### config.mk
export PLATFORM = asap7
export DESIGN_NAME = div_unit_flat
export DESIGN_NICKNAME = d
export VERILOG_FILES = /design/src/rtl/div_unit_pkg.sv /design/src/rtl/div_unit_if.sv /design/src/rtl/div_step.sv /design/src/rtl/div_unit.sv /design/src/flat_wrapper.sv
export SDC_FILE = /design/constraint.sdc
export NUM_CORES = 1
export LEC_CHECK = 0
export BUFFER_PORTS_ARGS = -buffer_cell BUFx4_ASAP7_75t_R
export CORE_ASPECT_RATIO = 1.5
export CORE_MARGIN = 1.5
export CORE_UTILIZATION = 50
export CORNER = TC
export CTS_BUF_LIST = BUFx8_ASAP7_75t_R BUFx16f_ASAP7_75t_R
export DETAILED_ROUTE_END_ITERATION = 8
export GPL_TIMING_DRIVEN = 0
export PLACE_DENSITY = 0.72
export RECOVER_POWER = 25
export SLEW_MARGIN = 10
export SYNTH_ARGS = -nofsm -noshare
export SYNTH_HDL_FRONTEND = slang
export SYNTH_SLANG_ARGS = --single-unit
### constraint.sdc
# times in ps, capacitances in fF
create_clock -name clk -period 1080 [get_ports clk]
set_input_delay 108 -clock clk [delete_from_list [all_inputs] [get_ports clk]]
set_output_delay 108 -clock clk [all_outputs]
set_load 0.5 [all_outputs]
### src/rtl/div_unit_pkg.sv
// div_unit_pkg: shared definitions for the iterative DIV/DIVU unit.
//   - FSM state encoding (IDLE/CALC/FIN) as plain logic constants.
//   - MIPS funct codes for DIV/DIVU and a helper the execute stage uses to
//     derive signed_i from the decoded instruction.
//   - Response record (Lo, Hi, divide-by-zero flag) for consumers and models.
package div_unit_pkg;

  localparam int DIV_W = 32;

  localparam logic [1:0] ST_IDLE = 2'd0;
  localparam logic [1:0] ST_CALC = 2'd1;
  localparam logic [1:0] ST_FIN  = 2'd2;

  localparam logic [5:0] FUNCT_DIV  = 6'b011010;
  localparam logic [5:0] FUNCT_DIVU = 6'b011011;

  // DIV is the signed form; DIVU (and anything else) is treated as unsigned.
  function automatic logic funct_is_signed(input logic [5:0] funct);
    return funct == FUNCT_DIV;
  endfunction

  typedef struct packed {
    logic [DIV_W-1:0] lo;
    logic [DIV_W-1:0] hi;
    logic             dz;
  } div_rsp_t;

endpackage

### src/rtl/div_unit_if.sv
// div_unit_if: execute-stage <-> divider handshake and HiLo write bundle.
//   master (execute): drives start_i, signed_i, dividend_i, divisor_i, cancel_i
//   slave  (divider): drives busy, done, wLoData/wlo, wHiData/whi, divZero
interface div_unit_if #(
  parameter int WIDTH = 32
);
  logic             start_i;
  logic             signed_i;
  logic [WIDTH-1:0] dividend_i;
  logic [WIDTH-1:0] divisor_i;
  logic             cancel_i;
  logic             busy;
  logic             done;
  logic [WIDTH-1:0] wLoData;
  logic             wlo;
  logic [WIDTH-1:0] wHiData;
  logic             whi;
  logic             divZero;

  modport master (
    output start_i, signed_i, dividend_i, divisor_i, cancel_i,
    input  busy, done, wLoData, wlo, wHiData, whi, divZero
  );

  modport slave (
    input  start_i, signed_i, dividend_i, divisor_i, cancel_i,
    output busy, done, wLoData, wlo, wHiData, whi, divZero
  );
endinterface

### src/rtl/div_step.sv
// div_step: one combinational radix-2 restoring division step.
//   r      : partial remainder (always < d on entry)
//   q      : shift register holding the remaining dividend bits (MSB first)
//            and, from the bottom, the quotient bits produced so far
//   d      : divisor magnitude (non-zero)
//   r_next : updated partial remainder
//   q_next : q shifted left with the new quotient bit in bit 0
module div_step #(
  parameter int WIDTH = 32
) (
  input  logic [WIDTH-1:0] r,
  input  logic [WIDTH-1:0] q,
  input  logic [WIDTH-1:0] d,
  output logic [WIDTH-1:0] r_next,
  output logic [WIDTH-1:0] q_next
);

  // The shifted remainder is kept one bit wider: with a divisor above
  // 2^(WIDTH-1) the remainder can reach bit WIDTH-1, and shifting it left
  // must not drop that bit before the compare.
  logic [WIDTH:0] r_sh;
  logic [WIDTH:0] diff;
  logic           ge;

  always_comb begin
    r_sh   = {r, q[WIDTH-1]};
    ge     = r_sh >= {1'b0, d};
    diff   = r_sh - {1'b0, d};
    q_next = {q[WIDTH-2:0], 1'b0};
    r_next = r_sh[WIDTH-1:0];
    if (ge) begin
      // r_sh < 2*d, so the difference always fits back into WIDTH bits.
      r_next    = diff[WIDTH-1:0];
      q_next[0] = 1'b1;
    end
  end

endmodule

### src/rtl/div_unit.sv
// div_unit: multi-cycle radix-2 restoring divider for DIV/DIVU.
//   clk, rst : clock (rising edge) and asynchronous active-high reset
//   bus      : div_unit_if.slave
//     start_i/signed_i/dividend_i/divisor_i : operation request, sampled in IDLE
//     cancel_i : flush; aborts CALC, masks the FIN write strobes
//     busy     : stall to execute (also combinationally on an accepted start)
//     done/wlo/whi : one-cycle completion and HiLo write enables
//     wLoData/wHiData : quotient/remainder, held until the next completion
//     divZero  : divisor was zero, qualified by done
// One quotient bit is produced per cycle on operand magnitudes; signs are
// applied when the last step is registered into the result flops.
module div_unit
  import div_unit_pkg::*;
#(
  parameter int WIDTH = 32,
  parameter int CNT_W = 6   // must satisfy 2**CNT_W > WIDTH
) (
  input  logic        clk,
  input  logic        rst,
  div_unit_if.slave   bus
);

  logic [1:0]       state_q, state_d;
  logic [CNT_W-1:0] cnt_q,   cnt_d;
  logic [WIDTH-1:0] r_q,     r_d;
  logic [WIDTH-1:0] q_q,     q_d;
  logic [WIDTH-1:0] dv_q,    dv_d;
  logic             negq_q,  negq_d;
  logic             negr_q,  negr_d;
  logic [WIDTH-1:0] lo_q,    lo_d;
  logic [WIDTH-1:0] hi_q,    hi_d;
  logic             dz_q,    dz_d;

  logic [WIDTH-1:0] step_r;
  logic [WIDTH-1:0] step_q;
  logic             accept;

  // Two's-complement magnitude; the most negative value maps to itself,
  // which is the correct unsigned magnitude.
  function automatic logic [WIDTH-1:0] mag(input logic [WIDTH-1:0] x,
                                           input logic             sgn);
    return (sgn && x[WIDTH-1]) ? (~x + 1'b1) : x;
  endfunction

  div_step #(.WIDTH(WIDTH)) u_step (
    .r      (r_q),
    .q      (q_q),
    .d      (dv_q),
    .r_next (step_r),
    .q_next (step_q)
  );

  // Cancel outranks a simultaneous start.
  assign accept = (state_q == ST_IDLE) && bus.start_i && !bus.cancel_i;

  always_comb begin
    state_d = state_q;
    cnt_d   = cnt_q;
    r_d     = r_q;
    q_d     = q_q;
    dv_d    = dv_q;
    negq_d  = negq_q;
    negr_d  = negr_q;
    lo_d    = lo_q;
    hi_d    = hi_q;
    dz_d    = dz_q;

    case (state_q)
      ST_IDLE: begin
        if (accept) begin
          negq_d = bus.signed_i & (bus.dividend_i[WIDTH-1] ^ bus.divisor_i[WIDTH-1]);
          negr_d = bus.signed_i & bus.dividend_i[WIDTH-1];
          if (bus.divisor_i == '0) begin
            // Divide by zero skips the iteration entirely.
            lo_d    = '1;
            hi_d    = bus.dividend_i;
            dz_d    = 1'b1;
            state_d = ST_FIN;
          end else begin
            r_d     = '0;
            q_d     = mag(bus.dividend_i, bus.signed_i);
            dv_d    = mag(bus.divisor_i,  bus.signed_i);
            cnt_d   = '0;
            dz_d    = 1'b0;
            state_d = ST_CALC;
          end
        end
      end

      ST_CALC: begin
        if (bus.cancel_i) begin
          // Abort without touching the visible results.
          state_d = ST_IDLE;
        end else begin
          r_d   = step_r;
          q_d   = step_q;
          cnt_d = cnt_q + 1'b1;
          if (cnt_q == CNT_W'(WIDTH - 1)) begin
            // Last step: register the sign-corrected results directly.
            lo_d    = negq_q ? (~step_q + 1'b1) : step_q;
            hi_d    = negr_q ? (~step_r + 1'b1) : step_r;
            state_d = ST_FIN;
          end
        end
      end

      ST_FIN:  state_d = ST_IDLE;

      default: state_d = ST_IDLE;
    endcase
  end

  always_ff @(posedge clk or posedge rst) begin
    if (rst) begin
      state_q <= ST_IDLE;
      cnt_q   <= '0;
      r_q     <= '0;
      q_q     <= '0;
      dv_q    <= '0;
      negq_q  <= 1'b0;
      negr_q  <= 1'b0;
      lo_q    <= '0;
      hi_q    <= '0;
      dz_q    <= 1'b0;
    end else begin
      state_q <= state_d;
      cnt_q   <= cnt_d;
      r_q     <= r_d;
      q_q     <= q_d;
      dv_q    <= dv_d;
      negq_q  <= negq_d;
      negr_q  <= negr_d;
      lo_q    <= lo_d;
      hi_q    <= hi_d;
      dz_q    <= dz_d;
    end
  end

  // busy covers the start cycle itself so execute stalls without a bubble.
  assign bus.busy    = (state_q == ST_CALC) || accept;
  assign bus.done    = (state_q == ST_FIN) && !bus.cancel_i;
  assign bus.wlo     = bus.done;
  assign bus.whi     = bus.done;
  assign bus.divZero = bus.done && dz_q;
  assign bus.wLoData = lo_q;
  assign bus.wHiData = hi_q;

endmodule

### src/flat_wrapper.sv
// flat-port wrapper written by rule: the top's interface ports become plain ports
module div_unit_flat import div_unit_pkg::*;
#(
  parameter int WIDTH = 32,
  parameter int CNT_W = 6                                   
)
  (clk, rst, bus_start_i, bus_signed_i, bus_dividend_i, bus_divisor_i, bus_cancel_i, bus_busy, bus_done, bus_wLoData, bus_wlo, bus_wHiData, bus_whi, bus_divZero);
  div_unit_if #(.WIDTH(WIDTH)) bus_i ();
  input  logic clk;
  input  logic rst;
  input wire logic [$bits(bus_i.start_i)-1:0] bus_start_i;
  input wire logic [$bits(bus_i.signed_i)-1:0] bus_signed_i;
  input wire logic [$bits(bus_i.dividend_i)-1:0] bus_dividend_i;
  input wire logic [$bits(bus_i.divisor_i)-1:0] bus_divisor_i;
  input wire logic [$bits(bus_i.cancel_i)-1:0] bus_cancel_i;
  output wire logic [$bits(bus_i.busy)-1:0] bus_busy;
  output wire logic [$bits(bus_i.done)-1:0] bus_done;
  output wire logic [$bits(bus_i.wLoData)-1:0] bus_wLoData;
  output wire logic [$bits(bus_i.wlo)-1:0] bus_wlo;
  output wire logic [$bits(bus_i.wHiData)-1:0] bus_wHiData;
  output wire logic [$bits(bus_i.whi)-1:0] bus_whi;
  output wire logic [$bits(bus_i.divZero)-1:0] bus_divZero;
  assign bus_i.start_i = bus_start_i;
  assign bus_i.signed_i = bus_signed_i;
  assign bus_i.dividend_i = bus_dividend_i;
  assign bus_i.divisor_i = bus_divisor_i;
  assign bus_i.cancel_i = bus_cancel_i;
  assign bus_busy = bus_i.busy;
  assign bus_done = bus_i.done;
  assign bus_wLoData = bus_i.wLoData;
  assign bus_wlo = bus_i.wlo;
  assign bus_wHiData = bus_i.wHiData;
  assign bus_whi = bus_i.whi;
  assign bus_divZero = bus_i.divZero;
  div_unit #(.WIDTH(WIDTH), .CNT_W(CNT_W)) u_core (.clk(clk), .rst(rst), .bus(bus_i));
endmodule
* Word-level counts from Yosys, hierarchy flattened *
Index checks and enable logic that the tools add are counted.

storage, ports and cells
  memory bits (read-only) = 0
  memories = 0
  latch bits = 0
  word-level logic and storage cells = 84
  input port bits = 69
  memory bits (writable) = 0
  register bits = 171
  output and inout port bits = 69

operators by class
  reduce and logical (&&, ||, !) cells = 16
  magnitude comparators = 1
  eq/ne operators = 9
  add/sub/neg operators = 6
  div/mod/pow operators = 0
  $mul = 0
  bitwise logic cells = 8
  mux-type cells = 34
  shift operators = 0

operators with widths
  cell                     count
  $mux W32                 19
  $pmux W32 S2             4
  $add A32 B1 Y32 const B  4
  $not A32 Y32             4
  $ge A33 B32 Y1           1
  $logic_not A32 Y1        1
  $sub A32 B32 Y32         1
  $mux W6                  3
  $pmux W6 S2              1
  $mux W2                  4
  $add A6 B1 Y6 const B    1
  $eq A6 B5 Y1 const B     1
  $logic_and A1 B1 Y1      6
  $ne A2 B2 Y1 const B     3
  $reduce_and A5 Y1        1
  $ne A2 B1 Y1 const B     2
  $pmux W2 S2              1
  $reduce_and A2 Y1        2
  $reduce_and A4 Y1        1
  $ne A3 B2 Y1 const B     1
  $reduce_and A3 Y1        1
  $and A1 B1 Y1            2
  $eq A2 B1 Y1 const B     1
  $eq A2 B2 Y1 const B     1
  7 further kinds          8

* Longest topological paths before layout *
Gate-level depths: netlist of the first run.

  depth in word-level cells = 8
  mapped depth = 17
  depth with buffers taken out = 15

* Modules after synthesis *
From an unflattened synthesis of the first run, not the netlist that was laid out.

unflattened totals
  cells, all modules = 1,758
  area, all modules = 218.321 um2

modules (own cells, without submodules)
  module    area an instance (um2)  instances  cells each
  div_unit  168.297                 1          1,282
  div_step  50.024                  1          476

* Least setup slack after synthesis of the first run *
Ideal clock, no wire load.

  path kind = input to register
  start = input bus_divisor_i[4]
  end = register u_core.r_q[9]
  setup time = 28.2 ps
  arrival time = 662.8 ps
  setup slack = 389.0 ps
  stages = 14
  cell sequence = OR5x1 OR4x1 OR5x1 OR5x1 OR3x1 OR4x1 OR3x1 OR2x2 OR3x1 BUFx3 OA22x2 BUFx2 BUFx3 OAI21x1

on the way
  longest elaborated chain between the ends = 3

RTL lines
  element                      line                text
  from (decl)                  flat_wrapper.sv:14  input wire logic [$bits(bus_i.divisor_i)-1:0] bus_divisor_i;
  $logic_not A32 Y1            div_unit.sv:73      if (bus.divisor_i == '0) begin
  $ne A2 B2 Y1 (no line)       n/a
  $reduce_and A4 Y1 (no line)  n/a
  to (signal assigned)         div_unit.sv:128     r_q <= r_d;
  to (decl)                    div_unit.sv:25      logic [WIDTH-1:0] r_q, r_d;

Every way passes these cells.
A chain may end at the register's enable or synchronous reset.

* Worst setup path after layout of the first run *
  start = input bus_divisor_i[3]
  end = register u_core.lo_q[31], in the netlist u_core.bus.wLoData[31]

on the way
  longest elaborated chain between the ends = 3

RTL lines
  element                      line             text
  $logic_not A32 Y1            div_unit.sv:73
  $ne A2 B2 Y1 (no line)       n/a
  $reduce_and A5 Y1 (no line)  n/a
  to (signal assigned)         div_unit.sv:133  lo_q <= lo_d;
  to (decl)                    div_unit.sv:30   logic [WIDTH-1:0] lo_q, lo_d;

Every way passes these cells.

==> metrics.txt, run 1 <==
LEAKAGE=201 nW; worst-path fanout max=10; setup violation total in the final timing report=0; logic gate share of total power=60.7%; total routing resource utilization after global routing=11.7%; power density relative to cell area=5490 mW/mm^2; wire length of the first global-routing pass=8170 um; Final Hold Fails=0; Detail Route M3 WL=3180 um; proportion of netlist area held by the largest area contributor=30.9%; core region area=414 sq um; total grt overflow=0; vias=16507; Initial Utilization=50.7%; share of synthesized area occupied by flip-flops and latches=30.9%; capturing element of the worst setup path=u_core.bus.wLoData[31]; CP Launch Type=input port; # placed instances=2063; 1st-iter DRT viols=378; iteration count of the initial detailed-routing pass=4; cell type group with the largest total delay on the critical path=simple AND/OR/NAND/NOR gates; most frequent cells in the layout=DFFASRHQNx1_ASAP7_75t_R (171), TIEHIx1_ASAP7_75t_R (171), BUFx4_ASAP7_75t_R (137); max-slew headroom at the worst pin=14.2%; row count=92; Setup TNS Final=0 ps; number of warnings issued by yosys=1; H-tree levels=4; post-CTS setup buffer count=0; clock tree buffer depth=2; critical path buffer and inverter count=4; Worst Tran Pin Value=275 ps; kind of end point of the critical path=flip-flop; Die Footprint=554 sq um; ratio of routed vias to standard cells=7.88; TritonCTS buffer count=17; leading cell types by total area after synthesis=DFFASRHQNx1_ASAP7_75t_R (31%), XNOR2x2_ASAP7_75t_R (9.9%), OA21x2_ASAP7_75t_R (5.6%); max-cap viol count=0; worst setup path start=bus_divisor_i[3]; skew final=9.14 ps; mean area per synthesized cell=0.134 sq um; reg2reg path depth=16; net count of the finished layout=1968; GPL Wtd Cong=0.623; Vert. Die Dim=28.1 um; number of antenna-violating nets in the routed design=0; critical path depth=15; endpoint of the lowest-slack register-to-register path=u_core.bus.wHiData[31]; detailed placement HPWL=4550 um; number of global-route vias before repair=14913; Highest Clock Rate=1.41 GHz; Final Critical Period=709 ps; Main synth FF type=DFFASRHQNx1_ASAP7_75t_R; post-synthesis cell type count=39; routed len/inst=2.61 um; routed length on M4=414 um; source-to-sink clock delay at the later pin of the worst-skew pair=83 ps; peak supply drop=0.00322 V; cell internal power dissipation=0.778 mW; setup repair after global routing missed its margin=no; count of placed standard cells in the final layout, fillers left out=2095; synthesized instance count=1568; TritonCTS clock tree=done; start-to-end type of the worst setup path=input port to flip-flop; floorplan die width=19.7 um; switch share=42.1%; critical path data required time=1131 ps; library cell contributing the largest single delay on the critical path=OR5x1_ASAP7_75t_R; smallest hold slack=56.2 ps; power share of the sequential group=24.1%; Max Transition Viols Final=0; flop and latch count out of synthesis=171; switching power summed over all nets=0.567 mW; Clk pwr share=15.2%; pin count of the biggest net entering global routing=39; post-CTS resize count=0; filler instances=2290; status=finished, final reports clean; worst reg2reg path startpoint=u_core.r_q[20]; cell accounting for the most synthesized area=DFFASRHQNx1_ASAP7_75t_R; CP peak stage delay=64 ps; I/O pin total=138; critical-path cell list=BUFx4, OR5x1, OR4x1, OR5x1, OR5x1, OR3x1, OR4x1, OR3x1, OR2x2, OR3x1, BUFx3, AO21x1, BUFx2, BUFx2, AOI22x1; arrival time at the worst endpoint=759 ps; fraction of registers with async set or reset after synthesis=100%; total wire length=5460 um; setup slack of the worst register-to-register path=388 ps; clock sink count=171; Worst Hold Class=flip-flop to flip-flop; Final Cycle Share=65.6%; M2 wire length=1730 um; antenna cells=0; Highest Signal Layer=M5; number of buffers inserted by port buffering=137; detailed-route DRC error count=0; clock root buffer master=BUFx8_ASAP7_75t_R; Cell Area, Synth=210 sq um; CTS hold repair buffers=0; clk slew on worst S/H paths=14 ps; fraction of layout instances using a drive strength above 1=40.5%; synth-to-layout area growth=16.7%; post-layout utilization of the core=59.1%
-- worst register-to-register path: cells and delay by family (launching register included) --
| kind | cells | stage delay, ps |
|---|---|---|
| xor gates and xnor gates | 1 | 35 |
| AOI/OAI and AO/OA | 8 | 281 |
| buffers and inverters | 5 | 196 |
| DFF | 1 | 74 |
| and+or+nand+nor | 2 | 98 |
-- metal layers --
layer  up-vias  track usage, %
M7           -               0
M6           0               0
M5           0            2.31
M4         126            2.03
M3         979            29.0
M2        9325            22.3
M1        6077               -
-- flip-flops by register name, indices dropped and copies added, names as in the netlist --
register            flops
u_core.dv_q            32
u_core.cnt_q            6
u_core.negq_q           1
u_core.r_q             32
u_core.q_q             32
u_core.negr_q           1
u_core.state_q          2
u_core.bus.wHiData     32
u_core.dz_q             1
u_core.bus.wLoData     32
-- cells by family (layout without fill, tap and decap cells) --
family	after synthesis	count (layout)	share of synthesized area [%]
AOI/OAI and AO/OA	530	530	29.0
xor gates and xnor gates	164	164	12.5
and+or+nand+nor	468	468	21.0
DFF	171	171	30.9
adders and majority gates	10	10	0.660
buffers and inverters	224	397	5.93
other	1	171	0.0208
-- synthesized netlist by cell type (all sizes together) (33+ instances only) --
master and n:
DFFASRHQN 171, XNOR2 129, NAND2 105, OA21 116
BUF 88, AO21 128, XOR2 35, OR3 70
AOI21 55, OAI21 33, OA211 77, AOI22 33
INV 136, AND3 58, AND2 95
-- worst min path at each step --
stage	start	end	slack, ps	cells past startpoint
2_1_floorplan	u_core.bus.wLoData[10]	u_core.bus.wLoData[10]	55	1
3_3_place_gp	u_core.bus.wLoData[4]	u_core.bus.wLoData[4]	57	1
3_5_place_dp	u_core.bus.wLoData[12]	u_core.bus.wLoData[12]	57	1
4_1_cts	rst	u_core.bus.wHiData[6]	41	2
5_1_grt	bus_divisor_i[0]	u_core.dv_q[0]	56	2
6_report	u_core.bus.wLoData[30]	u_core.bus.wLoData[30]	56	1
-- stage by stage --
step	setup WS, ps	area (sq um)	power (mW)
floorplan	389	217	0.998
global placement	301	237	1.13
detailed placement	297	238	1.14
CTS	377	246	1.34
global route	358	245	1.38
finish	371	245	1.34
-- cell type report --
type,count,area [sq um],share of cell area [%]
clock inverters,14,2.20,0.899
repair buffers,141,14.5,5.93
plain buffers,88,6.49,2.65
flip-flops and latches,171,64.8,26.5
multi-input cells,1172,133,54.1
clock buffers,18,5.48,2.24
well taps,184,5.37,2.19
tie cells,171,7.48,3.05
inverters,136,5.96,2.43
-- power by group through the flow --
stage | registers, mW | logic (mW) | clock network, mW
3_3_place_gp | 0.328 | 0.799 | 0
6_report | 0.324 | 0.816 | 0.204
3_5_place_dp | 0.327 | 0.809 | 0
5_1_grt | 0.328 | 0.844 | 0.211
2_1_floorplan | 0.316 | 0.682 | 0
4_1_cts | 0.323 | 0.810 | 0.205
Power figures use the tool's default switching activity.
==> run 2, diff against run 1 <==
--- a/config.mk
+++ b/config.mk
@@ -5,6 +5,7 @@
 export SDC_FILE = /design/constraint.sdc
 export NUM_CORES = 1
 export LEC_CHECK = 0
+export ABC_AREA = 1
 export BUFFER_PORTS_ARGS = -buffer_cell BUFx4_ASAP7_75t_R
 export CORE_ASPECT_RATIO = 1.5
 export CORE_MARGIN = 1.5
@@ -13,7 +14,7 @@
 export CTS_BUF_LIST = BUFx8_ASAP7_75t_R BUFx16f_ASAP7_75t_R
 export DETAILED_ROUTE_END_ITERATION = 8
 export GPL_TIMING_DRIVEN = 0
-export PLACE_DENSITY = 0.72
+export PLACE_DENSITY = 0.75
 export RECOVER_POWER = 25
 export SLEW_MARGIN = 10
 export SYNTH_ARGS = -nofsm -noshare
==> constraint.sdc (replaced) <==
# times in ps, capacitances in fF
create_clock -name clk -period 600 [get_ports clk]
set_input_delay 60 -clock clk [delete_from_list [all_inputs] [get_ports clk]]
set_output_delay 60 -clock clk [all_outputs]
set_load 0.5 [all_outputs]
==> run 2 against run 1 <==
The flow now finishes with violations (slew limit). Worst setup slack got worse by 360 ps. Final cell count rose by 29%. Worst hold slack got worse by 50 ps. Die area rose by 16%. Non-clock buffer count rose by 40. Register-to-register slack got worse by 380 ps. Critical path depth rose by 4. Synthesized area rose by 18%. Highest routed layer unchanged.
==> metrics.txt, run 2 <==
cell internal power dissipation=1.77 mW (was 0.778 mW); worst hold path stage count=2 (was 1); arrival time at the worst endpoint=651 ps (was 759 ps); floorplan die width=21.2 um (was 19.7 um); critical-path cell list=XNOR2x1, INVx1, NOR2x1, NAND2x1, NOR2x2, NAND2x2, INVx1, AOI21x1, NAND2x2, BUFx2, BUFx6f, NAND2x1, NAND2x1, NOR2x1, NAND3x1, OAI21x1, NAND2x1, OR2x2, AOI21x1 (was BUFx4, OR5x1, OR4x1, OR5x1, OR5x1, OR3x1, OR4x1, OR3x1, OR2x2, OR3x1, BUFx3, AO21x1, BUFx2, BUFx2, AOI22x1); Final Hold Fails=0 (unchanged); wire length of the first global-routing pass=9620 um (was 8170 um); routed len/inst=2.43 um (was 2.61 um); cell accounting for the most synthesized area=DFFASRHQNx1_ASAP7_75t_R (unchanged); Clk pwr share=10.3% (was 15.2%); 1st-iter DRT viols=342 (was 378); core region area=490 sq um (was 414 sq um); setup slack of the worst register-to-register path=10 ps (was 388 ps); source-to-sink clock delay at the later pin of the worst-skew pair=85 ps (was 83 ps); post-synthesis cell type count=46 (was 39); total wire length=6550 um (was 5460 um); total grt overflow=0 (unchanged); detailed-route DRC error count=0 (unchanged); power share of the sequential group=15.3% (was 24.1%); cell type group with the largest total delay on the critical path=simple AND/OR/NAND/NOR gates (unchanged); Worst Tran Pin Value=398 ps (was 275 ps); # placed instances=2618 (was 2063); number of antenna-violating nets in the routed design=0 (unchanged); iteration count of the initial detailed-routing pass=4 (unchanged); most frequent cell on the critical path=NAND2x1_ASAP7_75t_R; worst-path fanout max=10 (unchanged); GPL Wtd Cong=0.641 (was 0.623); Main synth FF type=DFFASRHQNx1_ASAP7_75t_R (unchanged); CP peak stage delay=71 ps (was 64 ps); dpl cell area=277 sq um (was 238 sq um); kind of end point of the critical path=flip-flop (unchanged); Cell Area, Synth=248 sq um (was 210 sq um); M2 wire length=1930 um (was 1730 um); clock sink count=171 (unchanged); Vert. Die Dim=30.3 um (was 28.1 um); Detail Route M3 WL=3780 um (was 3180 um); failing checks=slew limit; setup violation total in the final timing report=0 (unchanged); Setup TNS Final=0 ps (unchanged); skew final=10.1 ps (was 9.14 ps); Initial Utilization=50.7% (about the same); power density relative to cell area=13100 mW/mm^2 (was 5490 mW/mm^2); max-slew headroom at the worst pin=-24.2% (was 14.2%); endpoint of the lowest-slack register-to-register path=u_core.bus.wHiData[31] (unchanged); I/O pin total=138 (unchanged); worst reg2reg path startpoint=u_core.r_q[25] (was u_core.r_q[20]); Final Cycle Share=98.3%; most frequent cell after synthesis=INVx1_ASAP7_75t_R (was DFFASRHQNx1_ASAP7_75t_R); share of synthesized area occupied by flip-flops and latches=26.1% (was 30.9%); synthesized instance count=2108 (was 1568); clock root buffer master=BUFx8_ASAP7_75t_R (unchanged); flop and latch count out of synthesis=171 (unchanged); status=finished, violations left (was finished, final reports clean); final design instance area without fill=290 sq um (was 245 sq um); switching power summed over all nets=2.01 mW (was 0.567 mW); net count of the finished layout=2553 (was 1968); most frequent cells after synthesis=INVx1_ASAP7_75t_R (312), NOR2x1_ASAP7_75t_R (307), NAND2x1_ASAP7_75t_R (277) (was DFFASRHQNx1_ASAP7_75t_R (171), INVx1_ASAP7_75t_R (135), XNOR2x2_ASAP7_75t_R (129)); Max Transition Viols Final=44 (was 0); Worst Min Path Start=bus_divisor_i[0] (was u_core.bus.wLoData[30]); detailed placement HPWL=5570 um (was 4550 um); vias=19119 (was 16507); total routing resource utilization after global routing=12.0% (was 11.7%); number of buffers inserted by port buffering=137 (unchanged); antenna cells=0 (unchanged); library cell contributing the largest single delay on the critical path=DFFASRHQNx1_ASAP7_75t_R (was OR5x1_ASAP7_75t_R); fraction of registers with async set or reset after synthesis=100% (unchanged); Die Footprint=642 sq um (was 554 sq um); reg2reg path depth=19 (was 16); synth-to-layout area growth=16.6% (was 16.7%); CP Launch Type=flip-flop (was input port); proportion of netlist area held by the largest area contributor=26.1% (was 30.9%); filler instances=2652 (was 2290); worst hold endpoint=u_core.dv_q[0] (was u_core.bus.wLoData[30]); max-cap viol count=0 (unchanged); row count=100 (was 92); number of warnings issued by yosys=1 (unchanged); logic gate share of total power=74.4% (was 60.7%); most frequent cells in the layout=INVx1_ASAP7_75t_R (310), NOR2x1_ASAP7_75t_R (305), NAND2x1_ASAP7_75t_R (275) (was DFFASRHQNx1_ASAP7_75t_R (171), TIEHIx1_ASAP7_75t_R (171), BUFx4_ASAP7_75t_R (137)); worst setup path start=u_core.r_q[25] (was bus_divisor_i[3]); clk slew on worst S/H paths=18 ps (was 14 ps); commonest non-fill, non-tap cell in the layout=INVx1_ASAP7_75t_R; final worst setup slack=10.3 ps (was 371 ps); leading cell types by total area after synthesis=DFFASRHQNx1_ASAP7_75t_R (26%), NOR2x1_ASAP7_75t_R (11%), NAND2x1_ASAP7_75t_R (9.8%) (was DFFASRHQNx1_ASAP7_75t_R (31%), XNOR2x2_ASAP7_75t_R (9.9%), OA21x2_ASAP7_75t_R (5.6%)); routed length on M4=536 um (was 414 um); fraction of layout instances using a drive strength above 1=24.9% (was 40.5%); smallest hold slack=6.28 ps (was 56.2 ps); Worst Setup Slack post-DPL=-20.3 ps (was 297 ps); switch share=53.1% (was 42.1%); number of global-route vias before repair=17661 (was 14913); Highest Clock Rate=1.70 GHz; count of placed standard cells in the final layout, fillers left out=2696 (was 2095); TritonCTS buffer count=17 (unchanged); critical path buffer and inverter count=4 (unchanged); TritonCTS clock tree=done (unchanged); clock tree buffer depth=2 (unchanged); start-to-end type of the worst setup path=flip-flop to flip-flop (was input port to flip-flop); Final Critical Period=590 ps; ratio of routed vias to standard cells=7.09 (was 7.88); peak supply drop=0.00484 V (was 0.00322 V); mean area per synthesized cell=0.118 sq um (was 0.134 sq um); LEAKAGE=228 nW (was 201 nW); H-tree levels=4 (unchanged); pin count of the biggest net entering global routing=54 (was 39); Worst Hold Class=input port to flip-flop (was flip-flop to flip-flop); critical path data required time=661 ps (was 1131 ps)
run 2: routing by layer:
metal / vias up / share of wire [%] / track usage (%)
M1: 7298 / - / -
M2: 10480 / 30 / 22.1
M3: 1121 / 58 / 29.4
M4: 220 / 8.2 / 2.12
M5: 0 / 4.6 / 3.81
M6: 0 / 0 / 0
M7: - / 0 / 0
run 2: kinds of logic (layout without fill, tap and decap cells):
| group | count (synthesis) | count (layout) | synth area share [%] |
|---|---|---|---|
| adder cells (fa/ha/maj) | 1 | 1 | 0.0822 |
| flip-flops | 171 | 171 | 26.1 |
| buffers and inverters | 408 | 626 | 8.76 |
| other | 1 | 171 | 0.0176 |
| XOR/XNOR | 136 | 136 | 8.81 |
| AND/OR/NAND/NOR | 846 | 846 | 32.1 |
| AO/OA/AOI/OAI | 545 | 545 | 24.1 |
run 2: power groups by stage:
stage               Combinational (mW)  Clock, mW  Sequential [mW]
floorplan                         2.31          0            0.567
global placement                  2.65          0            0.592
detailed placement                2.68          0            0.590
CTS                               2.70      0.391            0.581
global route                      2.91      0.402            0.585
finish                            2.81      0.391            0.578
run 2: worst max-delay path by stage:
stage | endpoint | slack, ps | depth (start not counted)
floorplan | u_core.bus.wHiData[8] | 60 | 21
global placement | u_core.bus.wHiData[0] | -80 | 2
detailed placement | u_core.bus.wHiData[8] | -20 | 21
CTS | u_core.bus.wHiData[8] | 0.8 | 22
global route | u_core.bus.wHiData[24] | -5 | 23
finish | u_core.bus.wHiData[31] | 10 | 19
run 2: metrics by stage:
step	power (mW)	util [%]
after CTS	3.67	58.4
after global placement	3.24	56.3
after detailed placement	3.27	56.5
after floorplan	2.88	-
after global routing	3.90	59.1
final	3.78	59.1
run 2: timing repair:
item	4_1_cts	5_1_grt
gates resized for setup	0	7
setup buffers	7	37
cloned	0	1
hold buffers	0	1
pin swaps	2	13
setup endpoints to repair	16	19
endpoints found under the hold margin	0	1
run 2: final cells by class:
cell class	instances	area [sq um]	share of cell area [%]
multi-input combinational	1528	162	56.0
sequential	171	64.8	22.4
timing repair buffer	186	18.7	6.45
inverter	325	14.5	5.00
tie	171	7.48	2.58
buffer	83	7.32	2.53
tap	200	5.83	2.01
clock buffer	17	5.31	1.83
clock inverter	15	3.50	1.21
==> run 3, diff against run 2 <==
==> constraint.sdc (replaced) <==
# times in ps, capacitances in fF
create_clock -name clk -period 600 [get_ports clk]
set_input_delay 30 -clock clk [delete_from_list [all_inputs] [get_ports clk]]
set_output_delay 30 -clock clk [all_outputs]
set_load 0.5 [all_outputs]
==> run 3 against run 2 <==
The run still ends with slew limit unresolved. Count of clock-buffer cells in the layout stayed put. Core utilization is 0.76 points higher. Via count is 1.3% higher. Combinational power hardly changed. Sequential share of layout area is 0.28 points lower. Fmax hardly changed. Clock skew is 1.1 ps higher. Global-route usage is 0.11 points higher. Worst setup slack better by 0.40 ps. Power hardly changed. Flip-flop and latch count stayed put. Worst hold slack worse by 2.0 ps. Largest power group unchanged.
==> metrics.txt, run 3 (synthesis results as in run 2) <==
status=finished, violations left (unchanged); failing checks=slew limit (unchanged); power after layout=3.78 mW (about the same); count of placed standard cells in the final layout, fillers left out=2747 (was 2696); GPL Wtd Cong=0.641 (unchanged); start-to-end type of the worst setup path=flip-flop to flip-flop (unchanged); Initial Utilization=50.7% (unchanged); Die Footprint=642 sq um (unchanged); vias=19374 (was 19119); critical-path cell list=XNOR2x1, INVx1, NOR2x1, NAND2x1, NOR2x2, NAND2x2, INVx1, AOI21x1, NAND2x2, BUFx2, BUFx6f, NAND2x1, NAND2x1, NOR2x1, NAND3x1, OAI21x1, NAND2x1, OR2x2, AOI21x1 (unchanged); total grt overflow=0 (unchanged); Max Transition Viols Final=44 (unchanged); commonest non-fill, non-tap cell in the layout=INVx1_ASAP7_75t_R (unchanged); CP Launch Type=flip-flop (unchanged); total wire length=6590 um (was 6550 um); Final Hold Fails=0 (unchanged); wire length of the first global-routing pass=9740 um (was 9620 um); Final Critical Period=589 ps (was 590 ps); antenna cells=0 (unchanged); arrival time at the worst endpoint=650 ps (was 651 ps); skew final=11.2 ps (was 10.1 ps); pin count of the biggest net entering global routing=54 (unchanged); Setup TNS Final=0 ps (unchanged); ratio of routed vias to standard cells=7.05 (was 7.09); 1st-iter DRT viols=322 (was 342); number of buffers inserted by port buffering=137 (unchanged); LEAKAGE=232 nW (was 228 nW); detailed placement HPWL=5570 um (unchanged); critical path data required time=661 ps (about the same); kind of end point of the critical path=flip-flop (unchanged); Highest Clock Rate=1.70 GHz (about the same); iteration count of the initial detailed-routing pass=4 (unchanged); cell type group with the largest total delay on the critical path=simple AND/OR/NAND/NOR gates (unchanged); filler instances=2637 (was 2652); detailed-route DRC error count=0 (unchanged); Vert. Die Dim=30.3 um (unchanged); clock tree buffer depth=2 (unchanged); Worst Hold Class=input port to flip-flop (unchanged); core region area=490 sq um (unchanged); Worst Tran Pin Value=398 ps (about the same); fraction of layout instances using a drive strength above 1=26.4% (was 24.9%); # placed instances=2618 (unchanged); setup violation total in the final timing report=0 (unchanged); smallest hold slack=4.26 ps (was 6.28 ps); source-to-sink clock delay at the later pin of the worst-skew pair=86 ps (was 85 ps); row count=100 (unchanged); TritonCTS buffer count=17 (unchanged); synth-to-layout area growth=18.1% (was 16.6%); net count of the finished layout=2604 (was 2553); Reg area=64.8 sq um (unchanged); CP peak stage delay=71 ps (about the same); total routing resource utilization after global routing=12.1% (was 12.0%); power density relative to cell area=12900 mW/mm^2 (was 13100 mW/mm^2); max-cap viol count=0 (unchanged); I/O pin total=138 (unchanged); most frequent cells in the layout=INVx1_ASAP7_75t_R (310), NOR2x1_ASAP7_75t_R (305), NAND2x1_ASAP7_75t_R (275) (unchanged); post-layout utilization of the core=59.9% (was 59.1%); routed len/inst=2.40 um (was 2.43 um); clock sink count=171 (unchanged); H-tree levels=4 (unchanged); floorplan die width=21.2 um (unchanged); clock root buffer master=BUFx8_ASAP7_75t_R (unchanged); library cell contributing the largest single delay on the critical path=DFFASRHQNx1_ASAP7_75t_R (unchanged); most frequent cell on the critical path=NAND2x1_ASAP7_75t_R (unchanged); peak supply drop=0.00483 V (was 0.00484 V); clk slew on worst S/H paths=19 ps (was 18 ps); number of antenna-violating nets in the routed design=0 (unchanged); worst-path fanout max=10 (unchanged); TritonCTS clock tree=done (unchanged); Final Cycle Share=98.2% (was 98.3%); number of global-route vias before repair=17946 (was 17661); footprint of the multi-input gates=162 sq um (unchanged); critical path buffer and inverter count=4 (unchanged); max-slew headroom at the worst pin=-24.4% (was -24.2%)
==> run 3: changes by cell type in the layout (fill, tap and decap cells not counted) <==
cell and delta:
BUFx2_ASAP7_75t_R +51
==> run 3: routing by layer <==
layer / track usage, % / wire length [um] / vias up
M1: - / - / 7401
M2: 22.4 / 1960 / 10623
M3: 29.7 / 3810 / 1131
M4: 2.04 / 518 / 217
M5: 3.82 / 298 / 2
M6: 0 / 0 / 0
M7: 0 / 0 / -
==> run 3: layout make-up <==
class / instances / area share (%)
sequential: 171 / 22.1
timing repair buffer: 237 / 7.64
clock buffer: 17 / 1.81
buffer: 83 / 2.50
tie: 171 / 2.55
inverter: 325 / 4.94
multi-input combinational: 1528 / 55.3
tap: 200 / 1.99
clock inverter: 15 / 1.19
==> run 3: final timing paths <==
check                                       start                endpoint  slack (ps)  cells after the start
min in group asynchronous                     rst  u_core.bus.wHiData[24]          85                      4
max reg2reg                        u_core.r_q[25]  u_core.bus.wHiData[31]          11                     19
min                              bus_divisor_i[2]          u_core.dv_q[2]           4                      4
max                                u_core.r_q[25]  u_core.bus.wHiData[31]          11                     19
min reg2reg                u_core.bus.wLoData[12]  u_core.bus.wLoData[12]          56                      1
max in group asynchronous                     rst   u_core.bus.wLoData[7]         299                      5
==> run 3: where the power goes <==
part	total, mW	switching [mW]	internal [mW]
Sequential	0.578	0.122	0.456
Clock	0.391	0.181	0.210
Combinational	2.81	1.70	1.11
==> run 3: timing repair <==
action	CTS	global route
hold endpoints to repair	87	0
cloned	0	1
hold buffers	52	0
pin swaps	2	13
setup endpoints to repair	16	19
gates resized for setup	0	7
setup buffers	7	37
==> run 3: worst register-to-register path, stage delays in order, from the launching register on <==
cell and delay, ps:
DFFASRHQNx1_ASAP7_75t_R 71, XNOR2x1_ASAP7_75t_R 37, INVx1_ASAP7_75t_R 24, NOR2x1_ASAP7_75t_R 19
NAND2x1_ASAP7_75t_R 27, NOR2x2_ASAP7_75t_R 28, NAND2x2_ASAP7_75t_R 28, INVx1_ASAP7_75t_R 15
AOI21x1_ASAP7_75t_R 34, NAND2x2_ASAP7_75t_R 28, BUFx2_ASAP7_75t_R 43, BUFx6f_ASAP7_75t_R 33
NAND2x1_ASAP7_75t_R 27, NAND2x1_ASAP7_75t_R 20, NOR2x1_ASAP7_75t_R 29, NAND3x1_ASAP7_75t_R 22
OAI21x1_ASAP7_75t_R 27, NAND2x1_ASAP7_75t_R 18, OR2x2_ASAP7_75t_R 27, AOI21x1_ASAP7_75t_R 12
==> run 3: metrics by stage <==
stage | instance area (sq um) | setup WS, ps
3_3_place_gp | 276 | -50.4
6_report | 293 | 10.7
2_1_floorplan | 256 | 59.8
3_5_place_dp | 277 | -20.3
4_1_cts | 290 | 0.827
5_1_grt | 293 | -4.67
